[src/rtl/fft_frame_ctrl.sv]
// Frame sequencer for the streaming FFT core: issues one config beat per run,
// gates ADC beats into the core with tlast framing, counts frames and latches event flags.
module fft_frame_ctrl #(
   parameter int DATA_WIDTH      = 32,
   parameter int CFG_WIDTH       = 24,
   parameter int MAX_NFFT_LOG2   = 16,
   parameter int FRAME_CNT_WIDTH = 16
) (
   input  logic                       clk_245,
   input  logic                       clk_245_rst,
   input  logic                       start,
   input  logic                       abort,
   input  logic [4:0]                 nfft_log2,
   input  logic                       fwd_inv,
   input  logic [5:0]                 scale_sch,
   input  logic [FRAME_CNT_WIDTH-1:0] frame_count,
   input  logic [DATA_WIDTH-1:0]      s_axis_tdata,
   input  logic                       s_axis_tvalid,
   output logic                       s_axis_tready,
   output logic [CFG_WIDTH-1:0]       fft_cfg_tdata,
   output logic                       fft_cfg_tvalid,
   input  logic                       fft_cfg_tready,
   output logic [DATA_WIDTH-1:0]      fft_in_tdata,
   output logic                       fft_in_tvalid,
   input  logic                       fft_in_tready,
   output logic                       fft_in_tlast,
   input  logic                       fft_out_tvalid,
   input  logic                       fft_out_tlast,
   input  logic                       m_axis_tready,
   input  logic                       ev_tlast_unexpected,
   input  logic                       ev_tlast_missing,
   input  logic                       ev_data_in_halt,
   output logic                       busy,
   output logic                       done,
   output logic [FRAME_CNT_WIDTH-1:0] frames_in,
   output logic [FRAME_CNT_WIDTH-1:0] frames_out,
   output logic [3:0]                 err_status
);

   typedef enum logic [1:0] {IDLE, CONFIG, RUN, DRAIN} state_t;

   state_t                     state;
   state_t                     state_next;
   logic [4:0]                 nfft_clamped;
   logic [4:0]                 nfft_q;
   logic [FRAME_CNT_WIDTH-1:0] frame_count_q;
   logic [FRAME_CNT_WIDTH-1:0] frames_in_inc;
   logic [MAX_NFFT_LOG2-1:0]   sample_cnt;
   logic [MAX_NFFT_LOG2-1:0]   last_idx;
   logic                       in_hs;
   logic                       at_last;
   logic                       abort_now;
   logic                       out_frame;

   always_comb begin
      nfft_clamped = nfft_log2;
      if (nfft_log2 < 5'd3)
         nfft_clamped = 5'd3;
      else if (nfft_log2 > 5'(MAX_NFFT_LOG2))
         nfft_clamped = 5'(MAX_NFFT_LOG2);
   end

   // 2^nfft - 1 built by shifting an all-ones word, so nfft == MAX_NFFT_LOG2 needs no extra bit
   assign last_idx      = {MAX_NFFT_LOG2{1'b1}} >> (5'(MAX_NFFT_LOG2) - nfft_q);
   assign at_last       = (sample_cnt == last_idx);
   assign busy          = (state != IDLE);
   assign in_hs         = (state == RUN) && s_axis_tvalid && fft_in_tready;
   assign abort_now     = abort && busy;
   assign out_frame     = busy && fft_out_tvalid && fft_out_tlast && m_axis_tready;
   assign frames_in_inc = frames_in + 1'b1;

   always_ff @(posedge clk_245) begin
      if (clk_245_rst)
         state <= IDLE;
      else
         state <= state_next;
   end

   always_comb begin
      state_next     = state;
      s_axis_tready  = 1'b0;
      fft_in_tvalid  = 1'b0;
      fft_in_tlast   = 1'b0;
      fft_cfg_tvalid = 1'b0;
      done           = 1'b0;
      fft_in_tdata   = s_axis_tdata;
      case (state)
         IDLE: begin
            if (start)
               state_next = CONFIG;
         end
         CONFIG: begin
            fft_cfg_tvalid = 1'b1;
            if (fft_cfg_tready)
               state_next = RUN;
         end
         RUN: begin
            s_axis_tready = fft_in_tready;
            fft_in_tvalid = s_axis_tvalid;
            fft_in_tlast  = at_last;
            if (in_hs && at_last && (frame_count_q != '0) && (frames_in_inc == frame_count_q))
               state_next = DRAIN;
         end
         DRAIN: begin
            if (frames_out == frame_count_q) begin
               done       = 1'b1;
               state_next = IDLE;
            end
         end
         default: state_next = IDLE;
      endcase
      // Abort wins over every other transition, including a completing drain
      if (abort_now) begin
         done       = 1'b0;
         state_next = IDLE;
      end
   end

   always_ff @(posedge clk_245) begin
      if (clk_245_rst) begin
         nfft_q        <= 5'd3;
         frame_count_q <= '0;
         fft_cfg_tdata <= '0;
         sample_cnt    <= '0;
         frames_in     <= '0;
         frames_out    <= '0;
         err_status    <= '0;
      end else if (state == IDLE && start) begin
         nfft_q        <= nfft_clamped;
         frame_count_q <= frame_count;
         fft_cfg_tdata <= CFG_WIDTH'({scale_sch, fwd_inv, 3'b000, nfft_clamped});
         sample_cnt    <= '0;
         frames_in     <= '0;
         frames_out    <= '0;
         err_status    <= '0;
      end else begin
         if (busy)
            err_status <= err_status |
                          {abort, ev_data_in_halt, ev_tlast_missing, ev_tlast_unexpected};
         if (out_frame)
            frames_out <= frames_out + 1'b1;
         if (abort_now) begin
            sample_cnt <= '0;
         end else if (in_hs) begin
            if (at_last) begin
               sample_cnt <= '0;
               frames_in  <= frames_in_inc;
            end else begin
               sample_cnt <= sample_cnt + 1'b1;
            end
         end
      end
   end

endmodule

[config.mk]
export PLATFORM = asap7
export DESIGN_NAME = fft_frame_ctrl
export DESIGN_NICKNAME = d
export VERILOG_FILES = /design/src/rtl/fft_frame_ctrl.sv
export SDC_FILE = /design/constraint.sdc
export NUM_CORES = 1
export LEC_CHECK = 0
export ABC_AREA = 1
export BUFFER_PORTS_ARGS = -buffer_cell BUFx2_ASAP7_75t_R
export CORE_MARGIN = 0.75
export CORE_UTILIZATION = 30
export CORNER = TC
export DETAILED_ROUTE_END_ITERATION = 8
export PLACE_DENSITY_LB_ADDON = 0.3
export SLEW_MARGIN = 20
export SYNTH_ARGS = -nofsm -noshare
export SYNTH_HDL_FRONTEND = slang
export SYNTH_SLANG_ARGS = --single-unit
[constraint.sdc]
# times in ps, capacitances in fF
create_clock -name clk_245 -period 441 [get_ports clk_245]
set_input_delay 88.2 -clock clk_245 [delete_from_list [all_inputs] [get_ports clk_245]]
set_output_delay 88.2 -clock clk_245 [all_outputs]
set_load 1 [all_outputs]
# Yosys cells after proc, flatten, opt, wreduce, memory -nomap -nowiden
# Index checks and enable logic that the tools add are counted.
# totals
register_bits	87
out_inout_bits	98
wordCells	60
# op_classes
addsub	4
magnitude_cmp	2
n_eq_ne	10
shifts	1
mux	15
bitwise	2
reduce_logical	18
# op_table
cell	count
adder 16 x 1 -> 16 bit (second input constant)	3
== test 16 bit	3
2-to-1 mux 16 bit	1
nonzero test 16 bit	1
right shift 16 x 5 -> 16 bit (first input constant)	1
logical AND 1 bit	10
2-to-1 mux 5 bit	2
2-to-1 mux 2 bit	4
case mux 2 bit (4 select lines)	1
2-to-1 mux 1 bit	7
inequality test 2 bit (second input constant)	3
greater-than comparator 5 bit (second input constant)	1
< comparator 5 x 2 -> 1 bit (second input constant)	1
subtractor 5 bit (first input constant)	1
== test 2 bit (second input constant)	2
OR 4 bit	1
AND reduction 4 bit	1
OR reduction 2 bit	2
AND reduction 3 bit	1
OR reduction 3 bit	1
== test 2 x 1 -> 1 bit (second input constant)	1
zero test 2 bit	1
inequality test 2 x 1 -> 1 bit (second input constant)	1
nonzero test 2 bit	1
NOT 1 bit	1

# Logic depth before layout (Yosys ltp)
# Gate-level depths: netlist (run 1).
# depth
ltp_word	8
ltp_mapped	17

# Worst setup path before layout (run 1)
# No wires, ideal clock.
# synth_path
kind	reg2reg
startpoint	register nfft_q[1]
endpoint	register frames_in[11]
arrival_time_ps	395.4
t_required_ps	419.6
slack_ps	24.2
path_stages_with_launch	15
path_buffers	2
path_cell_list	DFFHQNx1 BUFx4f NAND2x2 NOR2x1 XOR2x2 AND2x2 XOR2x2 NAND2x1 NOR2x1 NAND2x1 INVx1 NAND3x2 BUFx6f OAI21x1 AOI21x1
# synth_via
elab_chain_len	4
# synth_rtl
element	line_no	source
from (decl)	45	logic [4:0] nfft_q;
from (signal assigned)	129	nfft_q <= nfft_clamped;
subtractor 5 bit	64	assign last_idx = {MAX_NFFT_LOG2{1'b1}} >> (5'(MAX_NFFT_LOG2) - nfft_q);
right shift 16 x 5 -> 16 bit	64	
== test 16 bit	65	assign at_last = (sample_cnt == last_idx);
AND reduction 3 bit (no source line)	n/a	
to (signal assigned)	147	frames_in <= frames_in_inc;
to (decl)	35	output logic [FRAME_CNT_WIDTH-1:0] frames_in,
# No other way between the ends.
# A chain may end at the register's enable or synchronous reset.

# Worst setup path in the final report (run 1)
# layout_path
startpoint	register nfft_q[2]
endpoint	output port fft_in_tlast
# layout_via
elab_chain_len	4
# layout_rtl
element	line_no	source
subtractor 5 bit	64	
right shift 16 x 5 -> 16 bit	64	
== test 16 bit	65	
2-to-1 mux 1 bit	87	case (state)
to (decl)	26	output logic fft_in_tlast,
# No other way between the ends.

==> key figures, run 1 <==
Outcome
  – Status: complete, but fails checks
  – Failing checks: negative setup slack

Setup path
  – Setup crit end kind: output port
  – Setup crit end: fft_in_tlast
  – Crit path required time: 353 ps
  – Worst Path Max Fanout: 5
  – Crit path kind: register to output port
  – R2R Path End: frames_in[12]$_SDFFE_PP0P_
  – Startpoint types: register
  – Data arrival time of the critical path: 392 ps
  – Worst r2r src: nfft_q[2]$_SDFFE_PP0P_
  – Reg-to-reg slack, setup: 15 ps
  – Worst setup path start: nfft_q[2]$_SDFFE_PP0P_
  – Worst-case reg-to-reg path depth: 16

Floorplanning
  – Die height: 19.01 um
  – Row cnt: 64
  – Num ports: 171
  – Core area: 302.3 um^2
  – Die area: 361.3 um^2
  – Die X-Extent: 19.01 um
  – Starting Density: 30.42%

STA
  – Tcrit/Tclk final: 108.9%
  – Setup ws final: -39.40 ps
  – Final min period: 480.4 ps
  – Final Max Slew Viols: 0
  – Unrepaired setup endpoints after global routing: true
  – Setup violators final: 1
  – Worst Tran Pin Value: 165.9 ps
  – Setup_tns: -39.40 ps
  – Fmax: 2082 MHz
  – Clk_skew: 5.309 ps
  – Rel. slew slack: 48.15%
  – Hold Fails Final Rpt: 0
  – Hold slack: 42.62 ps

Logic synthesis
  – Warnings from Yosys: 1
  – Top FF cell, synth: DFFHQNx1
  – Synth unique cells: 36
  – Register area share after synthesis: 26.63%
  – Mapped Cells: 777
  – Post-synthesis register bit count: 84
  – Mean Syn Cell Area: 0.1184 um^2
  – Mapped Area: 91.97 um^2
  – Post-synthesis async set-or-reset flop share: 0%

Layout
  – # fillers: 1,451
  – Share of cells above drive strength 1: 34.72%
  – Area grow syn2layout: 15.58%
  – Final Instance Area: 106.3 um^2
  – Share of the core filled with cells: 35.16%
  – Area of the multi-input gates: 57.40 um^2
  – Nets@finish: 958
  – Register Area: 24.49 um^2
  – Antenna cells: 0
  – Commonest cells after routing, fill and taps aside: INVx1 (110), BUFx2 (94), DFFHQNx1 (84)
  – Final std cells w/o fill: 1,018
  – Most common cell after layout, fill and taps aside: INVx1

CTS
  – Hold Buf Count CTS: 0
  – Clock Latency Late Sink: 67 ps
  – CTS tree: done
  – Clock Tree Buf Depth: 2
  – Total CTS buffers: 9
  – Clock Sinks: 84
  – Root Driver: BUFx4
  – Reg clk slew, reported paths: 29 ps
  – H-tree Lvls: 3

Flow run
  – Max-cap violations: 0

Power
  – Sequential share of power: 39.5%
  – Clock power share: 23.9%
  – Peak supply drop: 1.361 mV
  – Switching power: 0.0002332 W
  – Proportion of power drawn by combinational gates: 36.6%
  – PwrDens: 6165 nW/um^2
  – Switching share of power: 35.59%
  – Int Power: 0.0004220 W
  – P_leak: 98.17 nW

Worst hold path
  – HP Start: nfft_log2[2]
  – Hold path cells: 2
  – HP Class: primary input to register

Placed design
  – Routability cong.: 0.5609
  – Hpwl dp: 1.621 mm
  – I/O Buffers: 94
  – Cell count after placement: 961
  – Placed cell areas: 99.46 um^2

Drt
  – Initial DRC count: 86
  – Vias post-DR: 6,683
  – Wire per inst: 2.021 um
  – WL final: 2.057 mm
  – DR vias/cell: 6.565
  – DRT antenna net count: 0
  – Router iterations before antenna repair: 4
  – Residual DRC: 0

Global route
  – GRT Residual Overflow: 0
  – Global Route Usage Sum: 6.908%
  – Number of global-route vias before repair: 6,230
  – Largest net degree at the start of global routing: 29
  – First-pass GRT wire length: 3.162 mm
==> routing by layer <==
| metal | global-route usage (%) | part of all wire (%) | routed length [um] |
|---|---|---|---|
| M2 | 16.29 | 43 | 884 |
| M3 | 13.25 | 47 | 958 |
| M4 | 2.135 | 6.9 | 142 |
| M5 | 1.948 | 3.4 | 70 |
| M6 | 0.1237 | 0.049 | 1 |
| M7 | 0 | 0 | 0 |
==> synthesized netlist by cell type, types with 7 or more instances <==
cell | number | area (um^2)
AND3x1 | 26 | 2.274
AO22x1 | 7 | 0.9185
OA211x2 | 26 | 3.033
AOI21x1 | 42 | 4.899
AO21x1 | 18 | 1.575
NAND3x1 | 36 | 5.774
NOR3x1 | 16 | 2.566
AND4x1 | 7 | 0.7144
OA21x2 | 14 | 1.429
BUFx2 | 65 | 4.739
OAI21x1 | 40 | 4.666
OR3x1 | 29 | 2.537
DFFHQNx1 | 84 | 24.49
XOR2x2 | 46 | 7.377
NAND2x1 | 64 | 5.599
OR4x1 | 11 | 1.123
INVx1 | 114 | 4.986
NOR2x1 | 79 | 6.911
AND2x2 | 17 | 1.487
==> logic make-up after synthesis <==
logic type / Yosys count / share of synthesized area, %
xor+xnor: 47 / 8.196
compound gates: 154 / 19.10
simple gates: 300 / 34.18
buf+inv: 191 / 11.84
flops: 84 / 26.63
other cells: 1 / 0.04756
==> worst min-delay path by stage <==
| stage | end |
|---|---|
| after detailed placement | fft_cfg_tdata[1]$_SDFFE_PP0P_ |
| after CTS | nfft_q[2]$_SDFFE_PP0P_ |
| after global placement | fft_cfg_tdata[1]$_SDFFE_PP0P_ |
| after floorplan | fft_cfg_tdata[0]$_SDFFE_PP0P_ |
| after global routing | nfft_q[2]$_SDFFE_PP0P_ |
| final | nfft_q[2]$_SDFFE_PP0P_ |
==> power by group through the flow <==
stage	registers [W]	clock network (W)	logic, W
after CTS	0.000259	0.000160	0.000240
final	0.000259	0.000157	0.000240
after detailed placement	0.000269	0	0.000223
after floorplan	0.000265	0	0.000194
after global placement	0.000269	0	0.000223
after global routing	0.000260	0.000166	0.000252
==> registers in the layout, summed over array words and instances, names as in the netlist <==
name and flops:
frame_count_q 16, fft_cfg_tdata 10, state 2, sample_cnt 16
err_status 4, frames_in 16, frames_out 16, nfft_q 4
==> critical path, stage by stage (launching register included) <==
cell,delay [ps]
DFFHQNx1,65
NAND2x2,30
BUFx3,26
NOR2x2,11
XOR2x2,50
NAND3x2,17
XOR2x2,31
OA211x2,38
NAND3x1,16
NOR3x1,16
BUFx3,21
==> final cells by class <==
cell class                      count  area share, %
Multi-Input combinational cell    501          54.00
Sequential cell                    84          23.04
Timing Repair Buffer              157          12.04
Inverter                          120          5.130
Tap cell                          128          3.511
Clock buffer                       12          1.454
Tie cell                           12         0.4938
Clock inverter                      4         0.3292
==> timing repair <==
action,4_1_cts,5_1_grt
gates cloned,0,1
gates resized for setup,17,7
pin swaps,22,9
endpoints found under the setup margin,2,16
setup buffers,27,14
==> through the flow <==
stage                     power [W]  setup WS (ps)
after floorplan           0.0004593          24.21
final                     0.0006553         -39.40
after global placement    0.0004923          9.378
after detailed placement  0.0004921          6.953
after CTS                 0.0006584         -41.73
after global routing      0.0006783         -56.73
(Power assumes the default switching activity.)
==> inputs of run 2 (changes only) <==
--- a/config.mk
+++ b/config.mk
@@ -7,6 +7,7 @@
 export LEC_CHECK = 0
 export ABC_AREA = 1
 export BUFFER_PORTS_ARGS = -buffer_cell BUFx2_ASAP7_75t_R
+export CORE_ASPECT_RATIO = 0.6
 export CORE_MARGIN = 0.75
 export CORE_UTILIZATION = 30
 export CORNER = TC
==> run 2 against run 1 <==
Net effect:
- the run still ends with negative setup slack unresolved
- clock skew fell by 1.5 ps
- utilization fell by 1.2 points
- total power rose by 9.1%
- maximum frequency rose by 2.8%
- sequential share of layout area rose by 0.62 points
- global-route usage rose by 0.53 points
- worst hold slack improved by 15 ps
- combinational power fell by 4%
- flip-flop and latch count did not move
- sequential power rose by 2%
==> key figures, run 2 (synthesized netlist as in run 1, its figures left out) <==
Outcome
  – Status: complete, but fails checks (unchanged)
  – Failing checks: negative setup slack (unchanged)

Worst hold path
  – Worst hold endpoint: nfft_q[2]$_SDFFE_PP0P_ (unchanged)
  – HP Class: primary input to register (unchanged)
  – HP Start: nfft_log2[2] (unchanged)
  – Hold path cells: 2 (unchanged)

Setup path
  – Setup crit end kind: output port (unchanged)
  – Startpoint types: register (unchanged)
  – Critical path's largest stage delay: 74 ps (was 65 ps)
  – R2R Path End: sample_cnt[0]$_SDFFE_PP0P_ (was frames_in[12]$_SDFFE_PP0P_)
  – Crit path required time: 353 ps (about the same)
  – Data arrival time of the critical path: 379 ps (was 392 ps)
  – Worst Path Max Fanout: 5 (unchanged)
  – Buf/Inv on CP: 2 (unchanged)
  – Worst-case reg-to-reg path depth: 14 (was 16)
  – Crit path max-delay family: simple AND/OR/NAND/NOR gates (unchanged)
  – Reg-to-reg slack, setup: 17 ps (was 15 ps)
  – Slowest cell on the critical path: DFFHQNx2 (was DFFHQNx1)
  – CP most frequent cell: NOR2x1
  – Worst r2r src: nfft_q[2]$_SDFFE_PP0P_ (unchanged)
  – CP cell instances: BUFx3, NOR2x1, NAND2x1, NAND2x1, OAI21x1, NOR2x1, NOR2x1, AO21x1, OR5x1, NOR3x1, BUFx3 (was NAND2x2, BUFx3, NOR2x2, XOR2x2, NAND3x2, XOR2x2, OA211x2, NAND3x1, NOR3x1, BUFx3)
  – Crit path kind: register to output port (unchanged)

Layout
  – # fillers: 1,489 (was 1,451)
  – Final Instance Area: 103.6 um^2 (was 106.3 um^2)
  – Share of cells above drive strength 1: 31.64% (was 34.72%)
  – Antenna cells: 0 (unchanged)
  – Area grow syn2layout: 12.60% (was 15.58%)
  – Commonest cells after routing, fill and taps aside: INVx1 (114), BUFx2 (94), DFFHQNx1 (83) (was INVx1 (110), BUFx2 (94), DFFHQNx1 (84))
  – Most common cell after layout, fill and taps aside: INVx1 (unchanged)
  – Nets@finish: 934 (was 958)

Drt
  – WL final: 2.208 mm (was 2.057 mm)
  – Wire length on M2: 1.126 mm (was 884 um)
  – Initial DRC count: 121 (was 86)
  – Router iterations before antenna repair: 2 (was 4)
  – Residual DRC: 0 (unchanged)
  – Wire per inst: 2.286 um (was 2.021 um)
  – M3 wire length: 854 um (was 958 um)
  – DR WL M4: 170 um (was 142 um)
  – DRT antenna net count: 0 (unchanged)
  – DR vias/cell: 6.983 (was 6.565)
  – Vias post-DR: 6,746 (was 6,683)

CTS
  – H-tree Lvls: 3 (unchanged)
  – Clock Tree Buf Depth: 2 (unchanged)
  – Hold Buf Count CTS: 0 (unchanged)
  – Clock Latency Late Sink: 57 ps (was 67 ps)
  – CTS tree: done (unchanged)
  – Root Driver: BUFx8 (was BUFx4)
  – Clock Sinks: 84 (unchanged)
  – Reg clk slew, reported paths: 18 ps (was 29 ps)
  – Total CTS buffers: 9 (unchanged)

Global route
  – M4 Usage GRT: 2.961% (was 2.135%)
  – Global Route Usage Sum: 7.435% (was 6.908%)
  – GR Util M3: 11.63% (was 13.25%)
  – First-pass GRT wire length: 3.375 mm (was 3.162 mm)
  – Most used routing layer: M2 (unchanged)
  – Largest net degree at the start of global routing: 29 (unchanged)
  – Number of global-route vias before repair: 6,071 (was 6,230)
  – Grt M2 use: 20.47% (was 16.29%)
  – GRT Residual Overflow: 0 (unchanged)

Floorplanning
  – Die X-Extent: 24.10 um (was 19.01 um)
  – Die area: 363.1 um^2 (was 361.3 um^2)
  – Starting Density: 30.18% (was 30.42%)
  – Die height: 15.06 um (was 19.01 um)
  – Core area: 304.7 um^2 (was 302.3 um^2)
  – Num ports: 171 (unchanged)
  – Row cnt: 50 (was 64)

Power
  – PwrDens: 6904 nW/um^2 (was 6165 nW/um^2)
  – P_leak: 94.14 nW (was 98.17 nW)
  – Total power: 0.0007150 W (was 0.0006553 W)
  – Peak supply drop: 2.195 mV (was 1.361 mV)

Placed design
  – Hpwl dp: 1.796 mm (was 1.621 mm)
  – Placed cell areas: 98.42 um^2 (was 99.46 um^2)
  – Routability cong.: 0.5631 (was 0.5609)
  – I/O Buffers: 94 (unchanged)

Flow run
  – Max-cap violations: 0 (unchanged)

STA
  – Final Max Slew Viols: 0 (unchanged)
  – Tcrit/Tclk final: 105.9% (was 108.9%)
  – Setup violators final: 1 (unchanged)
  – Final min period: 467.2 ps (was 480.4 ps)
  – Setup ws final: -26.23 ps (was -39.40 ps)
  – Setup_tns: -26.23 ps (was -39.40 ps)
  – Clk_skew: 3.794 ps (was 5.309 ps)
  – Unrepaired setup endpoints after global routing: true (unchanged)
  – Rel. slew slack: 47.64% (was 48.15%)
  – Hold Fails Final Rpt: 0 (unchanged)
  – Worst Tran Pin Value: 167.5 ps (was 165.9 ps)
  – Fmax: 2140 MHz (was 2082 MHz)
run 2: how the worst max path moves through the flow:
stage,end,startpoint,depth (start not counted)
final,fft_in_tlast,nfft_q[0]$_SDFFE_PP1P_,11
after floorplan,frames_in[11]$_SDFFE_PP0P_,nfft_q[1]$_SDFFE_PP1P_,14
after CTS,fft_in_tlast,nfft_q[0]$_SDFFE_PP1P_,10
after global routing,fft_in_tlast,nfft_q[1]$_SDFFE_PP1P_,11
after global placement,frames_in[13]$_SDFFE_PP0P_,nfft_q[0]$_SDFFE_PP1P_,12
after detailed placement,frames_in[11]$_SDFFE_PP0P_,nfft_q[0]$_SDFFE_PP1P_,12
run 2: where the power goes:
group          leakage, nW  total, W  internal, W  switching [W]
Clock                 4.35  0.000222     0.000133      0.0000888
Combinational         71.1  0.000230    0.0000993       0.000131
Sequential            18.6  0.000263     0.000249      0.0000143
run 2: through the flow:
stage / worst slack, ps / utilization, % / std cells / hold WS [ps]
global route: -42.94 / 33.99 / 966 / 54.45
detailed placement: 2.951 / 32.30 / 931 / 65.97
floorplan: 24.21 / - / 788 / 67.91
global placement: 8.466 / 32.30 / 931 / 66.25
finish: -26.23 / 33.99 / 966 / 57.75
CTS: -29.36 / 33.86 / 963 / 55.18
run 2: repair_timing:
item                                    4_1_cts  5_1_grt
setup buffers                                16        3
gates resized for setup                       6        1
endpoints found under the setup margin        1       15
pin swaps                                     8        3
run 2: cell type report:
| class | count | area [um^2] | share of cell area (%) |
|---|---|---|---|
| inverters | 120 | 5.336 | 5.153 |
| tie cells | 12 | 0.5249 | 0.5068 |
| repair buffers | 133 | 10.51 | 10.15 |
| flip-flops and latches | 84 | 24.51 | 23.67 |
| clock buffers | 14 | 2.843 | 2.745 |
| multi-input cells | 501 | 56.72 | 54.77 |
| clock inverters | 2 | 0.2041 | 0.1971 |
| well taps | 100 | 2.916 | 2.816 |
run 2: routing by layer:
layer  up-vias  share of wire [%]
M1        2651                  -
M2        3642                 51
M3         315                 39
M4         112                7.7
M5          26                2.2
M6           0               0.27
M7           -                  0
==> inputs of run 3 (changes only) <==
--- a/config.mk
+++ b/config.mk
@@ -5,8 +5,9 @@
 export SDC_FILE = /design/constraint.sdc
 export NUM_CORES = 1
 export LEC_CHECK = 0
-export ABC_AREA = 1
+export ABC_AREA = 0
 export BUFFER_PORTS_ARGS = -buffer_cell BUFx2_ASAP7_75t_R
+export CAP_MARGIN = 20
 export CORE_ASPECT_RATIO = 0.6
 export CORE_MARGIN = 0.75
 export CORE_UTILIZATION = 30
==> run 3 against run 2 <==
Net effect:
- the flow still finishes with violations (negative setup slack)
- utilization grew 0.54 points
- register-to-register slack lost 6 ps
- sequential power shrank 7%
- worst hold slack lost 3.0 ps
- clock power shrank 17%
- critical endpoint unchanged
- largest power group unchanged
==> key figures, run 3 <==
Outcome
  – Status: complete, but fails checks (unchanged)
  – Failing checks: negative setup slack (unchanged)

Global route
  – Number of global-route vias before repair: 5,663 (was 6,071)
  – First-pass GRT wire length: 3.199 mm (was 3.375 mm)
  – GRT Residual Overflow: 0 (unchanged)
  – Largest net degree at the start of global routing: 40 (was 29)
  – Global Route Usage Sum: 7.530% (was 7.435%)

Setup path
  – CP most frequent cell: AND3x1 (was NOR2x1)
  – Slowest cell on the critical path: DFFHQNx1 (was DFFHQNx2)
  – Data arrival time of the critical path: 379 ps (about the same)
  – Crit path kind: register to output port (unchanged)
  – Crit path max-delay family: simple AND/OR/NAND/NOR gates (unchanged)
  – Worst-case reg-to-reg path depth: 8 (was 14)
  – Reg-to-reg slack, setup: 11 ps (was 17 ps)
  – Startpoint types: register (unchanged)
  – Crit path required time: 353 ps (about the same)
  – R2R Path End: frames_in[14]$_SDFFE_PP0P_ (was sample_cnt[0]$_SDFFE_PP0P_)
  – Buf/Inv on CP: 2 (unchanged)
  – Worst Path Max Fanout: 15 (was 5)
  – Setup crit end: fft_in_tlast (unchanged)
  – CP cell instances: INVx2, AND5x1, OR4x1, AND3x1, AND5x2, AND4x1, AND3x1, BUFx3 (was BUFx3, NOR2x1, NAND2x1, NAND2x1, OAI21x1, NOR2x1, NOR2x1, AO21x1, OR5x1, NOR3x1, BUFx3)
  – Logic depth of the worst path, buffers included: 8 (was 11)
  – Worst r2r src: nfft_q[3]$_SDFFE_PP0P_ (was nfft_q[2]$_SDFFE_PP0P_)
  – Critical path's largest stage delay: 61 ps (was 74 ps)
  – Setup crit end kind: output port (unchanged)
  – Worst setup path start: fft_cfg_tdata[4]$_SDFFE_PP0P_ (was nfft_q[0]$_SDFFE_PP1P_)

Floorplanning
  – Die area: 344.4 um^2 (was 363.1 um^2)
  – Core area: 284.1 um^2 (was 304.7 um^2)
  – Starting Density: 30.56% (was 30.18%)
  – Num ports: 171 (unchanged)
  – Die height: 14.68 um (was 15.06 um)
  – Die X-Extent: 23.46 um (was 24.10 um)
  – Row cnt: 48 (was 50)

Drt
  – Initial DRC count: 122 (was 121)
  – Residual DRC: 0 (unchanged)
  – DR vias/cell: 7.511 (was 6.983)
  – Vias post-DR: 6,707 (was 6,746)
  – Router iterations before antenna repair: 2 (unchanged)
  – DRT antenna net count: 0 (unchanged)
  – Wire per inst: 2.431 um (was 2.286 um)
  – WL final: 2.171 mm (was 2.208 mm)

Worst hold path
  – HP Class: primary input to register (unchanged)
  – Hold path cells: 2 (unchanged)

STA
  – Fmax: 2142 MHz (was 2140 MHz)
  – Worst Tran Pin Value: 172.9 ps (was 167.5 ps)
  – Hold Fails Final Rpt: 0 (unchanged)
  – Clk_skew: 3.829 ps (was 3.794 ps)
  – Tcrit/Tclk final: 105.9% (about the same)
  – Rel. slew slack: 45.97% (was 47.64%)
  – Setup violators final: 1 (unchanged)
  – Unrepaired setup endpoints after global routing: true (unchanged)
  – Final Max Slew Viols: 0 (unchanged)
  – Setup ws final: -25.86 ps (was -26.23 ps)
  – Final min period: 466.9 ps (was 467.2 ps)

Logic synthesis
  – Area leader, netlist: DFFHQNx1 (unchanged)
  – Synth unique cells: 40 (was 36)
  – Yosys top cell area share: 28.21% (was 26.63%)
  – Mean Syn Cell Area: 0.1225 um^2 (was 0.1184 um^2)
  – Register area share after synthesis: 28.21% (was 26.63%)
  – Warnings from Yosys: 1 (unchanged)
  – Largest cells by area after synthesis: DFFHQNx1 (28%), BUFx2 (6.9%), XNOR2x2 (6.5%) (was DFFHQNx1 (27%), XOR2x2 (8.0%), NOR2x1 (7.5%))
  – Commonest cells post-synth: DFFHQNx1 (84), BUFx2 (82), INVx1 (75), NAND2x1 (44), AND3x1 (39) (was INVx1 (114), DFFHQNx1 (84), NOR2x1 (79), BUFx2 (65), NAND2x1 (64))
  – Top FF cell, synth: DFFHQNx1 (unchanged)
  – Post-synthesis async set-or-reset flop share: 0% (unchanged)
  – Mapped Area: 86.84 um^2 (was 91.97 um^2)
  – Top-count cell post-synth: DFFHQNx1 (was INVx1)
  – Mapped Cells: 709 (was 777)
  – Post-synthesis register bit count: 84 (unchanged)

CTS
  – H-tree Lvls: 3 (unchanged)
  – Root Driver: BUFx8 (unchanged)
  – Clock Tree Buf Depth: 2 (unchanged)
  – CTS tree: done (unchanged)
  – Total CTS buffers: 9 (unchanged)
  – Clock Latency Late Sink: 57 ps (about the same)
  – Clock Sinks: 84 (unchanged)
  – Reg clk slew, reported paths: 19 ps (was 18 ps)

Layout
  – Area grow syn2layout: 12.98% (was 12.60%)
  – Final std cells w/o fill: 893 (was 966)
  – Share of cells above drive strength 1: 44.42% (was 31.64%)
  – Area of the multi-input gates: 52.14 um^2 (was 56.72 um^2)
  – # fillers: 1,378 (was 1,489)
  – Register Area: 24.49 um^2 (was 24.51 um^2)
  – Commonest cells after routing, fill and taps aside: BUFx2 (92), DFFHQNx1 (84), INVx1 (75) (was INVx1 (114), BUFx2 (94), DFFHQNx1 (83))
  – Nets@finish: 865 (was 934)
  – Antenna cells: 0 (unchanged)
  – Most common cell after layout, fill and taps aside: BUFx2 (was INVx1)

Placed design
  – Hpwl dp: 1.695 mm (was 1.796 mm)
  – Cell count after placement: 848 (was 931)
  – Routability cong.: 0.5764 (was 0.5631)
  – I/O Buffers: 94 (unchanged)

Power
  – PwrDens: 5724 nW/um^2 (was 6904 nW/um^2)
  – P_leak: 94.93 nW (was 94.14 nW)
  – Total power: 0.0005616 W (was 0.0007150 W)
  – Peak supply drop: 1.881 mV (was 2.195 mV)

Flow run
  – Max-cap violations: 0 (unchanged)
-- run 3: how the worst min path moves through the flow --
stage | from | endpoint
floorplan | err_status[3]$_SDFFE_PP0P_ | err_status[3]$_SDFFE_PP0P_
global placement | err_status[3]$_SDFFE_PP0P_ | err_status[3]$_SDFFE_PP0P_
detailed placement | err_status[3]$_SDFFE_PP0P_ | err_status[3]$_SDFFE_PP0P_
CTS | clk_245_rst | fft_cfg_tdata[4]$_SDFFE_PP0P_
global route | clk_245_rst | fft_cfg_tdata[4]$_SDFFE_PP0P_
finish | clk_245_rst | fft_cfg_tdata[4]$_SDFFE_PP0P_
-- run 3: layout make-up --
| class | count | share of cell area (%) |
|---|---|---|
| multi-input cells | 457 | 53.14 |
| flip-flops and latches | 84 | 24.97 |
| repair buffers | 151 | 12.54 |
| inverters | 77 | 3.463 |
| well taps | 96 | 2.853 |
| clock buffers | 12 | 2.140 |
| tie cells | 12 | 0.5350 |
| clock inverters | 4 | 0.3567 |
-- run 3: worst register-to-register path, stage by stage, from the launching register on --
cell and delay (ps):
DFFHQNx1 67, AND4x2 56, NAND2x2 17, BUFx3 29, OA211x2 37, OR5x1 50
OR5x1 79, OR3x1 57, AO21x2 33
-- run 3: timing repair --
item | CTS | global route
hold buffers | 0 | 0
resized for setup | 12 | 3
gates cloned | 1 | 0
setup endpoints to repair | 2 | 2
setup buffers | 15 | 13
endpoints found under the hold margin | 0 | 0
pin swaps | 7 | 8
-- run 3: report_power, final --
part	internal, W	switching, W	total (W)
combinational	0.0000674	0.0000647	0.000132
sequential	0.000236	0.00000791	0.000244
clock	0.0000971	0.0000882	0.000185
total	0.000401	0.000161	0.000562
-- run 3: cells by family after synthesis --
group,after synthesis,share of synthesized area (%)
AO/OA/AOI/OAI,129,18.84
XOR/XNOR,62,11.47
buffers and inverters,168,12.24
flip-flops,84,28.21
other,1,0.05037
AND/OR/NAND/NOR,265,29.20
-- run 3: per-layer routing --
layer / vias to the layer above / global-route usage (%) / wire length (um)
M6: 0 / 0.2560 / 3
M2: 3582 / 20.90 / 1077
M7: - / 0 / 0
M1: 2574 / - / -
M4: 105 / 3.564 / 243
M5: 24 / 1.745 / 60
M3: 422 / 10.83 / 786
-- run 3: metrics by stage --
| step | utilization [%] | hold slack [ps] | area (um^2) | TNS, ps | setup slack (ps) |
|---|---|---|---|---|---|
| after floorplan | - | 51.55 | 87.32 | 0 | 43.38 |
| final | 34.53 | 54.78 | 98.11 | -25.86 | -25.86 |
| after global placement | 32.52 | 59.99 | 92.39 | 0 | 20.29 |
| after CTS | 34.03 | 54.24 | 96.69 | -25.26 | -25.26 |
| after detailed placement | 32.52 | 59.93 | 92.39 | 0 | 17.87 |
| after global routing | 34.53 | 54.51 | 98.11 | -33.37 | -31.38 |
